File: src/rtl/led_seq_ctrl.sv
`default_nettype none
// ============================================================================
//  Module   : led_seq_ctrl
//  Brief    : Command-driven LED pattern sequencer (COUNT / SHIFT / DIFF)
//             with a one-entry pending command slot and tick prescaler.
//  Revision : 1.0
// ============================================================================
module led_seq_ctrl #(
  parameter int LOG2DELAY = 25,
  parameter int NLED      = 4
) (
  input  logic            clk,
  input  logic            rst_n,
  input  logic            cmd_valid,
  output logic            cmd_ready,
  input  logic [1:0]      cmd_mode,
  input  logic [7:0]      cmd_steps,
  output logic [NLED-1:0] led,
  output logic            diff_i,
  output logic            diff_t,
  output logic            busy,
  output logic            done
);

  // State codes equal the command mode codes, so STOP maps directly onto IDLE.
  localparam logic [1:0] S_IDLE  = 2'b00;
  localparam logic [1:0] S_COUNT = 2'b01;
  localparam logic [1:0] S_SHIFT = 2'b10;
  localparam logic [1:0] S_DIFF  = 2'b11;

  localparam logic [NLED-1:0] SHIFT_SEED = {{(NLED-1){1'b0}}, 1'b1};

  logic [1:0]           state_q,  state_d;
  logic [LOG2DELAY-1:0] presc_q,  presc_d;
  logic [7:0]           steps_q,  steps_d;
  logic                 ready_q,  ready_d;
  logic [1:0]           pmode_q,  pmode_d;
  logic [7:0]           psteps_q, psteps_d;
  logic [NLED-1:0]      led_q,    led_d;
  logic                 diff_i_q, diff_i_d;
  logic                 diff_t_q, diff_t_d;
  logic                 busy_q,   busy_d;
  logic                 done_q,   done_d;

  logic tick;
  logic accept;
  logic apply;
  logic complete;
  logic advance;

  always_ff @(posedge clk) begin
    if (!rst_n) begin
      state_q  <= S_IDLE;
      presc_q  <= '0;
      steps_q  <= '0;
      ready_q  <= 1'b1;
      pmode_q  <= '0;
      psteps_q <= '0;
      led_q    <= '0;
      diff_i_q <= 1'b0;
      diff_t_q <= 1'b1;
      busy_q   <= 1'b0;
      done_q   <= 1'b0;
    end else begin
      state_q  <= state_d;
      presc_q  <= presc_d;
      steps_q  <= steps_d;
      ready_q  <= ready_d;
      pmode_q  <= pmode_d;
      psteps_q <= psteps_d;
      led_q    <= led_d;
      diff_i_q <= diff_i_d;
      diff_t_q <= diff_t_d;
      busy_q   <= busy_d;
      done_q   <= done_d;
    end
  end

  // A pending command is only visible once latched, so a tick on the accept
  // edge itself can never apply it.
  always_comb begin
    tick     = (state_q != S_IDLE) && (presc_q == '1);
    accept   = cmd_valid && ready_q;
    apply    = !ready_q && ((state_q == S_IDLE) || tick);
    complete = !apply && tick && (steps_q == 8'd1);
    advance  = !apply && tick && !complete;

    state_d  = state_q;
    presc_d  = presc_q;
    steps_d  = steps_q;
    ready_d  = ready_q;
    pmode_d  = pmode_q;
    psteps_d = psteps_q;

    if (apply) begin
      ready_d = 1'b1;
    end else if (accept) begin
      ready_d  = 1'b0;
      pmode_d  = cmd_mode;
      psteps_d = cmd_steps;
    end

    if (apply) begin
      state_d = pmode_q;
      presc_d = '0;
      steps_d = psteps_q;
    end else begin
      if (state_q != S_IDLE) begin
        presc_d = presc_q + 1'b1;
      end
      if (complete) begin
        state_d = S_IDLE;
        steps_d = '0;
      end else if (advance && (steps_q != 8'd0)) begin
        steps_d = steps_q - 8'd1;
      end
    end
  end

  always_comb begin
    led_d    = led_q;
    diff_i_d = diff_i_q;

    if (apply) begin
      led_d    = (pmode_q == S_SHIFT) ? SHIFT_SEED : '0;
      diff_i_d = 1'b0;
    end else if (complete) begin
      led_d    = '0;
      diff_i_d = 1'b0;
    end else if (advance) begin
      case (state_q)
        S_COUNT: led_d    = led_q + 1'b1;
        S_SHIFT: led_d    = {led_q[NLED-2:0], led_q[NLED-1]};
        S_DIFF:  diff_i_d = ~diff_i_q;
        default: led_d    = led_q;
      endcase
    end

    diff_t_d = (state_d != S_DIFF);
    busy_d   = (state_d != S_IDLE);
    done_d   = complete;
  end

  assign cmd_ready = ready_q;
  assign led       = led_q;
  assign diff_i    = diff_i_q;
  assign diff_t    = diff_t_q;
  assign busy      = busy_q;
  assign done      = done_q;

endmodule
`default_nettype wire
File: config.mk
export PLATFORM = ihp-sg13g2
export DESIGN_NAME = led_seq_ctrl
export DESIGN_NICKNAME = d
export VERILOG_FILES = /design/src/rtl/led_seq_ctrl.sv
export SDC_FILE = /design/constraint.sdc
export NUM_CORES = 1
export LEC_CHECK = 0
export ABC_AREA = 1
export BUFFER_PORTS_ARGS = -buffer_cell sg13g2_buf_4
export CORE_ASPECT_RATIO = 0.6
export CORE_MARGIN = 22
export CORE_UTILIZATION = 50
export CTS_CLUSTER_DIAMETER = 200
export DETAILED_ROUTE_END_ITERATION = 8
export GPL_TIMING_DRIVEN = 0
export HOLD_SLACK_MARGIN = 0.12
export PLACE_DENSITY = 0.72
export SLEW_MARGIN = 20
export SYNTH_ARGS = -nofsm -noshare
export SYNTH_HDL_FRONTEND = slang
export SYNTH_SLANG_ARGS = --single-unit
File: constraint.sdc
create_clock -name clk -period 1.7 [get_ports clk]
set_input_delay 0.34 -clock clk [delete_from_list [all_inputs] [get_ports clk]]
set_output_delay 0.34 -clock clk [all_outputs]
set_load 0.01 [all_outputs]
==> results of run 1 <==
## state kept, by name, summed over array words and instances, names as in the netlist
| register | count |
|---|---|
| psteps_q | 8 |
| state_q | 2 |
| cmd_ready | 1 |
| diff_t | 1 |
| led | 4 |
| pmode_q | 2 |
| diff_i | 1 |
| busy | 1 |
| done | 1 |
| steps_q | 8 |
| presc_q | 25 |
## kinds of logic (layout without fill, tap and decap cells)
| logic type | after synthesis | count (layout) | share of synthesized area [%] |
|---|---|---|---|
| XOR/XNOR | 7 | 7 | 1.994 |
| buffers and inverters | 59 | 113 | 6.980 |
| AO/OA/AOI/OAI | 42 | 42 | 7.550 |
| other | 1 | 54 | 0.1425 |
| flip-flops | 54 | 54 | 51.92 |
| AND/OR/NAND/NOR | 192 | 192 | 31.41 |
## power by group
group | internal, mW | total, mW | switching, mW
Combinational | 0.104 | 0.255 | 0.151
Sequential | 1.77 | 1.79 | 0.0195
Clock | 0.199 | 0.465 | 0.266
Total | 2.07 | 2.51 | 0.436
## layout by cell type (no fill, tap or decap), types with 2 or more instances in the layout
| cell type | instances |
|---|---|
| sg13g2_tiehi | 54 |
| sg13g2_nand4_1 | 4 |
| sg13g2_nor2b_1 | 10 |
| sg13g2_buf_4 | 31 |
| sg13g2_buf_2 | 5 |
| sg13g2_dfrbpq_1 | 54 |
| sg13g2_nor2b_2 | 2 |
| sg13g2_xnor2_1 | 7 |
| sg13g2_nand2_1 | 53 |
| sg13g2_nor2_1 | 61 |
| sg13g2_a21oi_1 | 24 |
| sg13g2_nor2_2 | 7 |
| sg13g2_buf_1 | 24 |
| sg13g2_nand3_1 | 12 |
| sg13g2_inv_1 | 51 |
| sg13g2_nand2_2 | 10 |
| sg13g2_nor3_2 | 4 |
| sg13g2_nor3_1 | 21 |
| sg13g2_o21ai_1 | 17 |
| sg13g2_nand2b_1 | 5 |
## final cells by class
class	count	area, µm²	area share (%)
tie cells	54	391.9	6.404
inverters	50	274.0	4.477
clock inverters	2	10.89	0.1779
clock buffers	9	130.6	2.135
repair buffers	43	479.0	7.827
multi-input cells	241	2105	34.39
flip-flops and latches	54	2645	43.23
plain buffers	9	83.46	1.364
## worst max-delay path, delay by kind of cell (launching register included)
family        cells  cell delay (ns)
flops             1             0.23
simple gates      9             1.01
buf+inv           2             0.17
## per-stage QoR
step	util, %	hold WS [ns]	setup WS, ns	power (mW)
floorplan	-	0.2646	0.4072	1.977
global placement	58.67	0.2807	0.1650	2.036
detailed placement	59.34	0.2831	-0.08381	2.052
CTS	61.13	0.2480	0.01577	2.515
global route	62.23	0.2316	-0.01412	2.598
finish	62.23	0.2616	0.1545	2.505
## worst max path at each step
stage                                   from                       end  cells past startpoint
floorplan           presc_q[17]$_SDFFE_PP0P_   steps_q[2]$_SDFFE_PN0P_                     10
global placement    presc_q[17]$_SDFFE_PP0P_   steps_q[4]$_SDFFE_PN0P_                     10
detailed placement  presc_q[21]$_SDFFE_PP0P_   steps_q[0]$_SDFFE_PN0P_                     13
CTS                  presc_q[5]$_SDFFE_PP0P_  presc_q[21]$_SDFFE_PP0P_                     12
global route           state_q[0]$_SDFF_PN0_  presc_q[18]$_SDFFE_PP0P_                     11
finish                 state_q[0]$_SDFF_PN0_  presc_q[18]$_SDFFE_PP0P_                     11
## synth_stat cells, drive strengths merged
library cell and instances:
o21ai 17, a21o 1, dfrbpq 54, nand2b 6, a21oi 24, nor2 68
inv 50, nand2 63, and2 1, nand3 12, buf 9, xnor2 7
nor3 25, and3 1, nand4 4, tiehi 1, nor2b 12
## routing by layer
metal | vias up | global-route usage [%] | routed length (µm)
Metal4 | 0 | 0 | 125
Metal1 | 1317 | - | -
Metal3 | 35 | 10.33 | 4169
Metal2 | 994 | 12.33 | 3919
Metal5 | - | 0 | 0
## what timing repair did
item / 4_1_cts / 5_1_grt
gates cloned: 0 / 0
endpoints found under the setup margin: 6 / 28
pin swaps: 2 / 7
resized for setup: 2 / 9
setup buffers: 3 / 11
==> impl_metrics.toml, run 1 <==
[worst_setup_path]
cp_slowest_stage_delay_ns = 0.23
setup_slack_of_the_worst_register_to_register_path_ns = 0.15
regToRegEndpoint = "presc_q[18]$_SDFFE_PP0P_"
register_to_register_path_depth = 11
critical_path.slowest_cell = "sg13g2_dfrbpq_1"
worst-endpoint-required_ns = 1.81
critPathLaunchType = "flop"
critical_path.most_common_cell = "sg13g2_nor2_2"
worst_r2r_startpoint = "state_q[0]$_SDFF_PN0_"
critical_path.cell_chain = "nor2_2, nor2b_2, nand3_1, nor3_2, nand4_1, buf_2, inv_2, nand2_1, nor2_2, nor2_1, nor3_1"
worst_ep_arrival_time_ns = 1.65
worst-setup-path-type = "flop to flop"
cp_max_fo = 5
cp-end-kind = "flop"

[clocking]
cts-root-to-sink-buffers = 2
cts-root-buf = "sg13g2_buf_4"
cts_buffers = 9
ctsHtreeMaxLevel = 3
path_clk_slew_ns = 0.05
clock_tree_from_tritoncts = "built"
cts_hold_buf = 0
cts_num_sinks = 54
worstSkewPairLatency_ns = 0.24

[floorplanning]
start_util_pct = 51.81
top_level_ports = 22
core_region_area_mm2 = 0.009834
placementRows = 20
tapCellCount = 0
die_x_um = 174.3
chipHeight_um = 122.2
dieArea_mm2 = 0.02130

[status]
outcome = "finished, final reports clean"

[global_routing]
track_usage_pct = 5.605
vias_in_the_first_global_route = 2456
antenna_found_initial = 0
grt_max_degree = 9
grt_pass1_wl_um = 13500
overflow_left_after_global_routing = 0

[layout]
design_area_mm2 = 0.006120
diodes = 0
final_net_count = 475
instances_no_fill = 462
num-fill-cells = 525
drive_above_1_share_pct = 13.42
area.growth.synth_to_final_pct = 20.12

[min_path]
worst_case_hold_path_end_point = "cmd_ready$_SDFFE_PP1P_"
worst_hold_startpoint = "cmd_valid"
worst_hold_path_type = "primary input to flop"
min_delay_path_depth = 2

[synth]
synth_area_leader_cell = "sg13g2_dfrbpq_1"
synth_area_per_cell_um2 = 14.35
syn_area_mm2 = 0.005095
number_of_different_library_cells_in_the_post_synthesis_netlist = 24
synth_top_area_share_pct = 51.92
synthesis.yosys.warnings = 1
synth_seq_area_share_pct = 51.92
post_synthesis_register_bit_count = 54
synth_cells = 355
synth.area.top_cells = "sg13g2_dfrbpq_1 52%, sg13g2_nor2_1 9.1%, sg13g2_nand2_1 7.7%, sg13g2_inv_1 5.3%, sg13g2_a21oi_1 4.3%"

[timing]
max_clock_freq_ghz = 0.6471
final.period_utilization_pct = 90.91
fanout_violations = 0
finalHoldViolations = 0
finalSetupTns_ns = 0
fin_skew_ns = 0.003303
tightestPinTransition_ns = 0.2005
timing.max_slew.rel_slack_pct = 92.01
fin_crit_ns = 1.545
maxSlewViolCount = 0
setup-violations-final = 0

[route]
detail_route.first_pass.iterations = 6
drt_drc_violations_left = 0
detailroute.via_count = 2346
average_detailed_routed_wire_length_per_instance_um = 17.78
vias_per_cell = 5.078
detailed_route_wl_um = 8214
final_antenna_net_count = 0
drt-initial-drc-count = 80

[place]
postPlaceCellArea_mm2 = 0.005835
gpl.final_weighted_congestion = 0.5095
place.detailed.instances = 437
port-buffer-count = 20
placed_wire_length_estimate_after_detailed_placement_um = 6509

[job]
maxCapViolCount = 0

[power_and_ir_drop]
total_leakage_power_nw = 256.4
max-vdd-ir-drop_mv = 4.656
power_density_mw_per_mm2 = 409.4
(Power assumes the default switching activity.)
==> run 2, diff against run 1 <==
==> constraint.sdc (replaced) <==
create_clock -name clk -period 1.7 [get_ports clk]
set_input_delay 0.17 -clock clk [delete_from_list [all_inputs] [get_ports clk]]
set_output_delay 0.17 -clock clk [all_outputs]
set_load 0.01 [all_outputs]
==> impl_metrics.toml, run 2 (synthesized netlist as in run 1, its figures left out) <==
[status]
outcome = "finished, final reports clean"

[timing]
maxSlewViolCount = 0
fin_crit_ns = 1.544
fanout_violations = 0
final.period_utilization_pct = 90.82
finalHoldViolations = 0
setup-violations-final = 0
max_clock_freq_ghz = 0.6477
tightestPinTransition_ns = 0.2005
finalSetupTns_ns = 0
fin_skew_ns = 0.003069
timing.max_slew.rel_slack_pct = 92.01

[floorplanning]
dieArea_mm2 = 0.02130
core_region_area_mm2 = 0.009834
die_x_um = 174.3
start_util_pct = 51.81
chipHeight_um = 122.2
placementRows = 20
tapCellCount = 0
top_level_ports = 22

[layout]
largest_reg_flops = 25
top_regs = "presc_q (25), psteps_q (8), steps_q (8)"
drive_above_1_share_pct = 13.33
post-route-util_pct = 62.73
largest_register = "presc_q"
design_area_mm2 = 0.006169
area.growth.synth_to_final_pct = 21.08
final_net_count = 478
diodes = 0
mostFrequentLayoutCells = "61 x sg13g2_nor2_1, 54 x sg13g2_dfrbpq_1, 54 x sg13g2_tiehi"
layout.cells.most_common = "sg13g2_nor2_1"

[power_and_ir_drop]
netSwitchingPower_mw = 0.4373
report.power.total_mw = 2.510
p_sw_share_pct = 17.42
p_clk_share_pct = 18.5
total_leakage_power_nw = 254.8
max-vdd-ir-drop_mv = 5.374
seqPwrFrac_pct = 71.2
intPower_mw = 2.073
power.share.combinational_pct = 10.4
power_density_mw_per_mm2 = 406.9

[clocking]
clock_tree_from_tritoncts = "built"
cts_num_sinks = 54
cts-root-buf = "sg13g2_buf_4"
cts-root-to-sink-buffers = 2
worstSkewPairLatency_ns = 0.24
ctsHtreeMaxLevel = 3
cts_buffers = 9
path_clk_slew_ns = 0.05

[worst_setup_path]
cp_slowest_stage_delay_ns = 0.23
worst-path-buf-inv = 2
critical_path.slowest_cell = "sg13g2_dfrbpq_1"
critical_path.most_common_cell = "sg13g2_nor2_2"
worst_path_dominant_cell_family = "simple AND/OR/NAND/NOR gates"
worst-endpoint-required_ns = 1.81
worst_ep_arrival_time_ns = 1.65
cp-end-kind = "flop"
cp_max_fo = 5
worst-setup-path-type = "flop to flop"
critical_path.cell_chain = "nor2_2, nor2b_2, nand3_1, nor3_2, nand4_1, buf_2, inv_2, nand2_1, nor2_2, nor2_1, nor3_1"
critPathLaunchType = "flop"

[route]
average_detailed_routed_wire_length_per_instance_um = 17.74
metal3_wirelength_um = 4175
detailroute.via_count = 2364
final_antenna_net_count = 0
detail_route.first_pass.iterations = 4
drt-initial-drc-count = 78
drt_drc_violations_left = 0
metal2Wirelength_um = 3949
dr_wl_metal4_um = 125
detailed_route_wl_um = 8250
vias_per_cell = 5.084

[global_routing]
overflow_left_after_global_routing = 0
antenna_found_initial = 0
grt_max_degree = 9
track_usage_pct = 5.614
grt_pass1_wl_um = 13540
vias_in_the_first_global_route = 2464

[place]
gpl.final_weighted_congestion = 0.5095
postPlaceCellArea_mm2 = 0.005835
port-buffer-count = 20
placed_wire_length_estimate_after_detailed_placement_um = 6509

[job]
maxCapViolCount = 0

[min_path]
worst_hold_path_type = "primary input to flop"
run 2: changes by cell type in the layout (fill, tap and decap cells not counted):
| cell | before | now |
|---|---|---|
| sg13g2_dlygate4sd3_1 | 0 | 3 |
run 2: final cells by class:
type / instances / area (µm²)
flip-flops and latches: 54 / 2645
clock buffers: 9 / 130.6
tie cells: 54 / 391.9
repair buffers: 46 / 528.0
fillers: 519 / 3665
inverters: 50 / 274.0
plain buffers: 9 / 83.46
clock inverters: 2 / 10.89
multi-input cells: 241 / 2105
run 2: path summary, 6_finish.rpt:
kind	slack [ns]	cells after the start	endpoint	start
setup / recovery	0.16	11	presc_q[18]$_SDFFE_PP0P_	state_q[0]$_SDFF_PN0_
hold / removal	0.14	3	psteps_q[6]$_SDFFE_PN0P_	cmd_steps[6]
hold reg to reg	0.30	2	psteps_q[7]$_SDFFE_PN0P_	psteps_q[7]$_SDFFE_PN0P_
setup reg to reg	0.16	11	presc_q[18]$_SDFFE_PP0P_	state_q[0]$_SDFF_PN0_
run 2: metal layers:
metal	track usage, %	vias to the layer above	share of wire (%)
Metal5	0	-	0
Metal4	0	0	1.5
Metal3	10.36	38	51
Metal2	12.33	999	48
Metal1	-	1327	-
run 2: tightest hold or removal path: stages:
cell and delay [ns]:
sg13g2_buf_4 0.06, sg13g2_o21ai_1 0.08, sg13g2_a21oi_1 0.03
run 2: per-stage QoR:
| stage | std cells | setup WS (ns) | hold WS [ns] |
|---|---|---|---|
| 6_report | 465 | 0.1561 | 0.1365 |
| 4_1_cts | 453 | 0.01577 | 0.1270 |
| 2_1_floorplan | 408 | 0.4072 | 0.2438 |
| 3_5_place_dp | 437 | -0.08381 | 0.2831 |
| 3_3_place_gp | 428 | 0.1650 | 0.2807 |
| 5_1_grt | 465 | -0.01412 | 0.1246 |
run 2: power groups by stage:
stage	Clock (mW)	Combinational [mW]	Sequential, mW
3_5_place_dp	0	0.242	1.81
5_1_grt	0.524	0.291	1.79
2_1_floorplan	0	0.172	1.80
4_1_cts	0.484	0.250	1.78
6_report	0.464	0.260	1.79
3_3_place_gp	0	0.228	1.81
run 2: what timing repair did:
action	CTS	global route
endpoints found under the setup margin	6	28
resized for setup	2	9
setup buffers	3	11
hold buffers	2	1
endpoints found under the hold margin	2	1
pin swaps	2	7
==> run 3, diff against run 2 <==
--- a/config.mk
+++ b/config.mk
@@ -5,7 +5,6 @@
 export SDC_FILE = /design/constraint.sdc
 export NUM_CORES = 1
 export LEC_CHECK = 0
-export ABC_AREA = 1
 export BUFFER_PORTS_ARGS = -buffer_cell sg13g2_buf_4
 export CORE_ASPECT_RATIO = 0.6
 export CORE_MARGIN = 22
==> impl_metrics.toml, run 3 <==
[place]
placed_wire_length_estimate_after_detailed_placement_um = 7212
gpl.final_weighted_congestion = 0.4883
post-place-ws_ns = 0.03714
postPlaceCellArea_mm2 = 0.006020
port-buffer-count = 21
place.detailed.instances = 407

[synth]
post_synthesis_register_bit_count = 54
synth_area_leader_cell = "sg13g2_dfrbpq_1"
number_of_different_library_cells_in_the_post_synthesis_netlist = 32
syn_area_mm2 = 0.005236
synth-compound-area-share_pct = 10.98
synth.area.top_cells = "sg13g2_dfrbpq_1 51%, sg13g2_nor2_1 6.1%, sg13g2_xor2_1 5.0%, sg13g2_a21oi_1 4.5%, sg13g2_nand2_1 4.2%"
synth_area_per_cell_um2 = 16.36
postSynth.topFlopCell = "sg13g2_dfrbpq_1"
synth_seq_area_share_pct = 50.52
synth.mux.area_fraction_pct = 0.6930
synth.most_common_cell = "sg13g2_dfrbpq_1"
synth-xor-area-share_pct = 7.208
synth_commonest_cells = "54 x sg13g2_dfrbpq_1, 44 x sg13g2_nor2_1, 30 x sg13g2_nand2_1, 26 x sg13g2_a21oi_1, 24 x sg13g2_nand3_1"
synthesis.yosys.warnings = 1
synth_top_area_share_pct = 50.52
synth_cells = 320
synthSimpleGateAreaFrac_pct = 26.68
largest_family_of_logic_cells_by_synthesized_area = "simple AND/OR/NAND/NOR gates"

[timing]
rsz0062_at_grt = "false"
fanout_violations = 0
tightestPinTransition_ns = 0.5232
final.period_utilization_pct = 93.99
finalWorstSetupSlack_ns = 0.1022
fin_skew_ns = 0.004751
setup-violations-final = 0
maxSlewViolCount = 0
max_clock_freq_ghz = 0.6258
fin_crit_ns = 1.598
finalSetupTns_ns = 0
timing.max_slew.rel_slack_pct = 79.13
finalHoldViolations = 0

[clocking]
cts_num_sinks = 54
cts_buffers = 9
ctsHtreeMaxLevel = 3
path_clk_slew_ns = 0.05
cts-root-buf = "sg13g2_buf_4"
cts-root-to-sink-buffers = 2
worstSkewPairLatency_ns = 0.23
clock_tree_from_tritoncts = "built"

[floorplanning]
chipHeight_um = 123.3
tapCellCount = 0
die_x_um = 176.1
start_util_pct = 52.47
dieArea_mm2 = 0.02171
top_level_ports = 22
core_region_area_mm2 = 0.009979
placementRows = 20

[route]
final_antenna_net_count = 0
metal3_wirelength_um = 4385
detailroute.via_count = 2464
drt-initial-drc-count = 90
average_detailed_routed_wire_length_per_instance_um = 21.52
detailed_route_wl_um = 9339
vias_per_cell = 5.677
dr_wl_metal4_um = 191
detail_route.first_pass.iterations = 4
metal2Wirelength_um = 4762
drt_drc_violations_left = 0

[layout]
largest_register = "presc_q"
design_area_mm2 = 0.006401
largest_reg_flops = 25
top_regs = "presc_q (25), psteps_q (8), steps_q (8)"
drive_above_1_share_pct = 11.29
final_net_count = 447
num-fill-cells = 520
mostFrequentLayoutCells = "54 x sg13g2_dfrbpq_1, 54 x sg13g2_tiehi, 44 x sg13g2_nor2_1"
instances_no_fill = 434
diodes = 0
area.growth.synth_to_final_pct = 22.25

[job]
maxCapViolCount = 0

[power_and_ir_drop]
netSwitchingPower_mw = 0.4031
intPower_mw = 2.036
max-vdd-ir-drop_mv = 6.760
power_density_mw_per_mm2 = 381.0
total_leakage_power_nw = 250.7
p_clk_share_pct = 19.0
report.power.total_mw = 2.439
p_sw_share_pct = 16.53
seqPwrFrac_pct = 72.4
power.share.combinational_pct = 8.6

[worst_setup_path]
critical_path.slowest_cell = "sg13g2_nor4_1"
cp_slowest_stage_delay_ns = 0.47
worst-setup-path-type = "flop to flop"
worst_ep_arrival_time_ns = 1.72
cp_max_fo = 8
worst-endpoint-required_ns = 1.82
critical_path.cell_chain = "buf_1, nor4_1, a21oi_1, inv_1, a21oi_1, a22oi_1, nor2_1"
cp-end-kind = "flop"
critPathLaunchType = "flop"
critical_path.most_common_cell = "sg13g2_a21oi_1"

[global_routing]
grt_max_degree = 9
grt_use_metal3_pct = 10.14
grt_pass1_wl_um = 15180
global_route.peak_usage_layer = "Metal2"
overflow_left_after_global_routing = 0
track_usage_pct = 5.978
groute.layer.metal4.usage_pct = 0
gr-usage-metal2_pct = 14.22
antenna_found_initial = 0
vias_in_the_first_global_route = 2532

[status]
outcome = "finished, final reports clean"

[min_path]
worst_hold_path_type = "primary input to flop"
==> run 3: final timing paths <==
kind	cells after the start	start	slack, ns	end
max	7	steps_q[0]$_SDFFE_PN0P_	0.10	steps_q[5]$_SDFFE_PN0P_
max reg2reg	7	steps_q[0]$_SDFFE_PN0P_	0.10	steps_q[5]$_SDFFE_PN0P_
min	3	rst_n	0.14	state_q[1]$_SDFF_PN0_
min reg2reg	2	psteps_q[6]$_SDFFE_PN0P_	0.31	psteps_q[6]$_SDFFE_PN0P_
==> run 3: logic make-up after synthesis <==
logic type / Yosys count
AOI/OAI and AO/OA: 57
other: 1
muxes: 2
DFF: 54
and+or+nand+nor: 156
buffers and inverters: 24
xor gates and xnor gates: 26
==> run 3: area by class of cell <==
cell class              instances  area (µm²)  share of cell area (%)
inverters                       9       48.99                  0.7653
plain buffers                  15       148.8                   2.324
clock inverters                 2       10.89                  0.1701
repair buffers                 50       638.7                   9.977
multi-input cells             241        2386                   37.27
tie cells                      54       391.9                   6.122
flip-flops and latches         54        2645                   41.33
clock buffers                   9       130.6                   2.041
==> run 3: per-layer routing <==
layer	up-vias	share of wire, %
Metal2	1087	51
Metal4	0	2.0
Metal1	1330	-
Metal5	-	0
Metal3	47	47
==> run 3: worst max-delay path: cells and delay by family (launching register included) <==
kind	cells	cell delay (ns)
buffers and inverters	2	0.23
AND/OR/NAND/NOR	2	0.52
AO/OA/AOI/OAI	3	0.55
flip-flops	1	0.19
==> run 3: power groups by stage <==
stage	Combinational [mW]	Sequential, mW	Clock [mW]
2_1_floorplan	0.124	1.79	0
3_3_place_gp	0.175	1.79	0
3_5_place_dp	0.190	1.79	0
4_1_cts	0.205	1.76	0.479
5_1_grt	0.231	1.76	0.523
6_report	0.210	1.76	0.464
==> run 3: timing repair <==
item                                   CTS  global route
setup buffers                            0             5
endpoints found under the hold margin    9             1
gates resized for setup                  0             0
hold buffers                            10             1
setup endpoints to repair                0            25
==> run 3: per-stage QoR <==
step                utilization [%]  hold slack, ns
floorplan                         -          0.2775
global placement              59.38          0.2898
detailed placement            60.33          0.2942
CTS                           63.38          0.1217
global route                  64.15          0.1345
finish                        64.15          0.1449
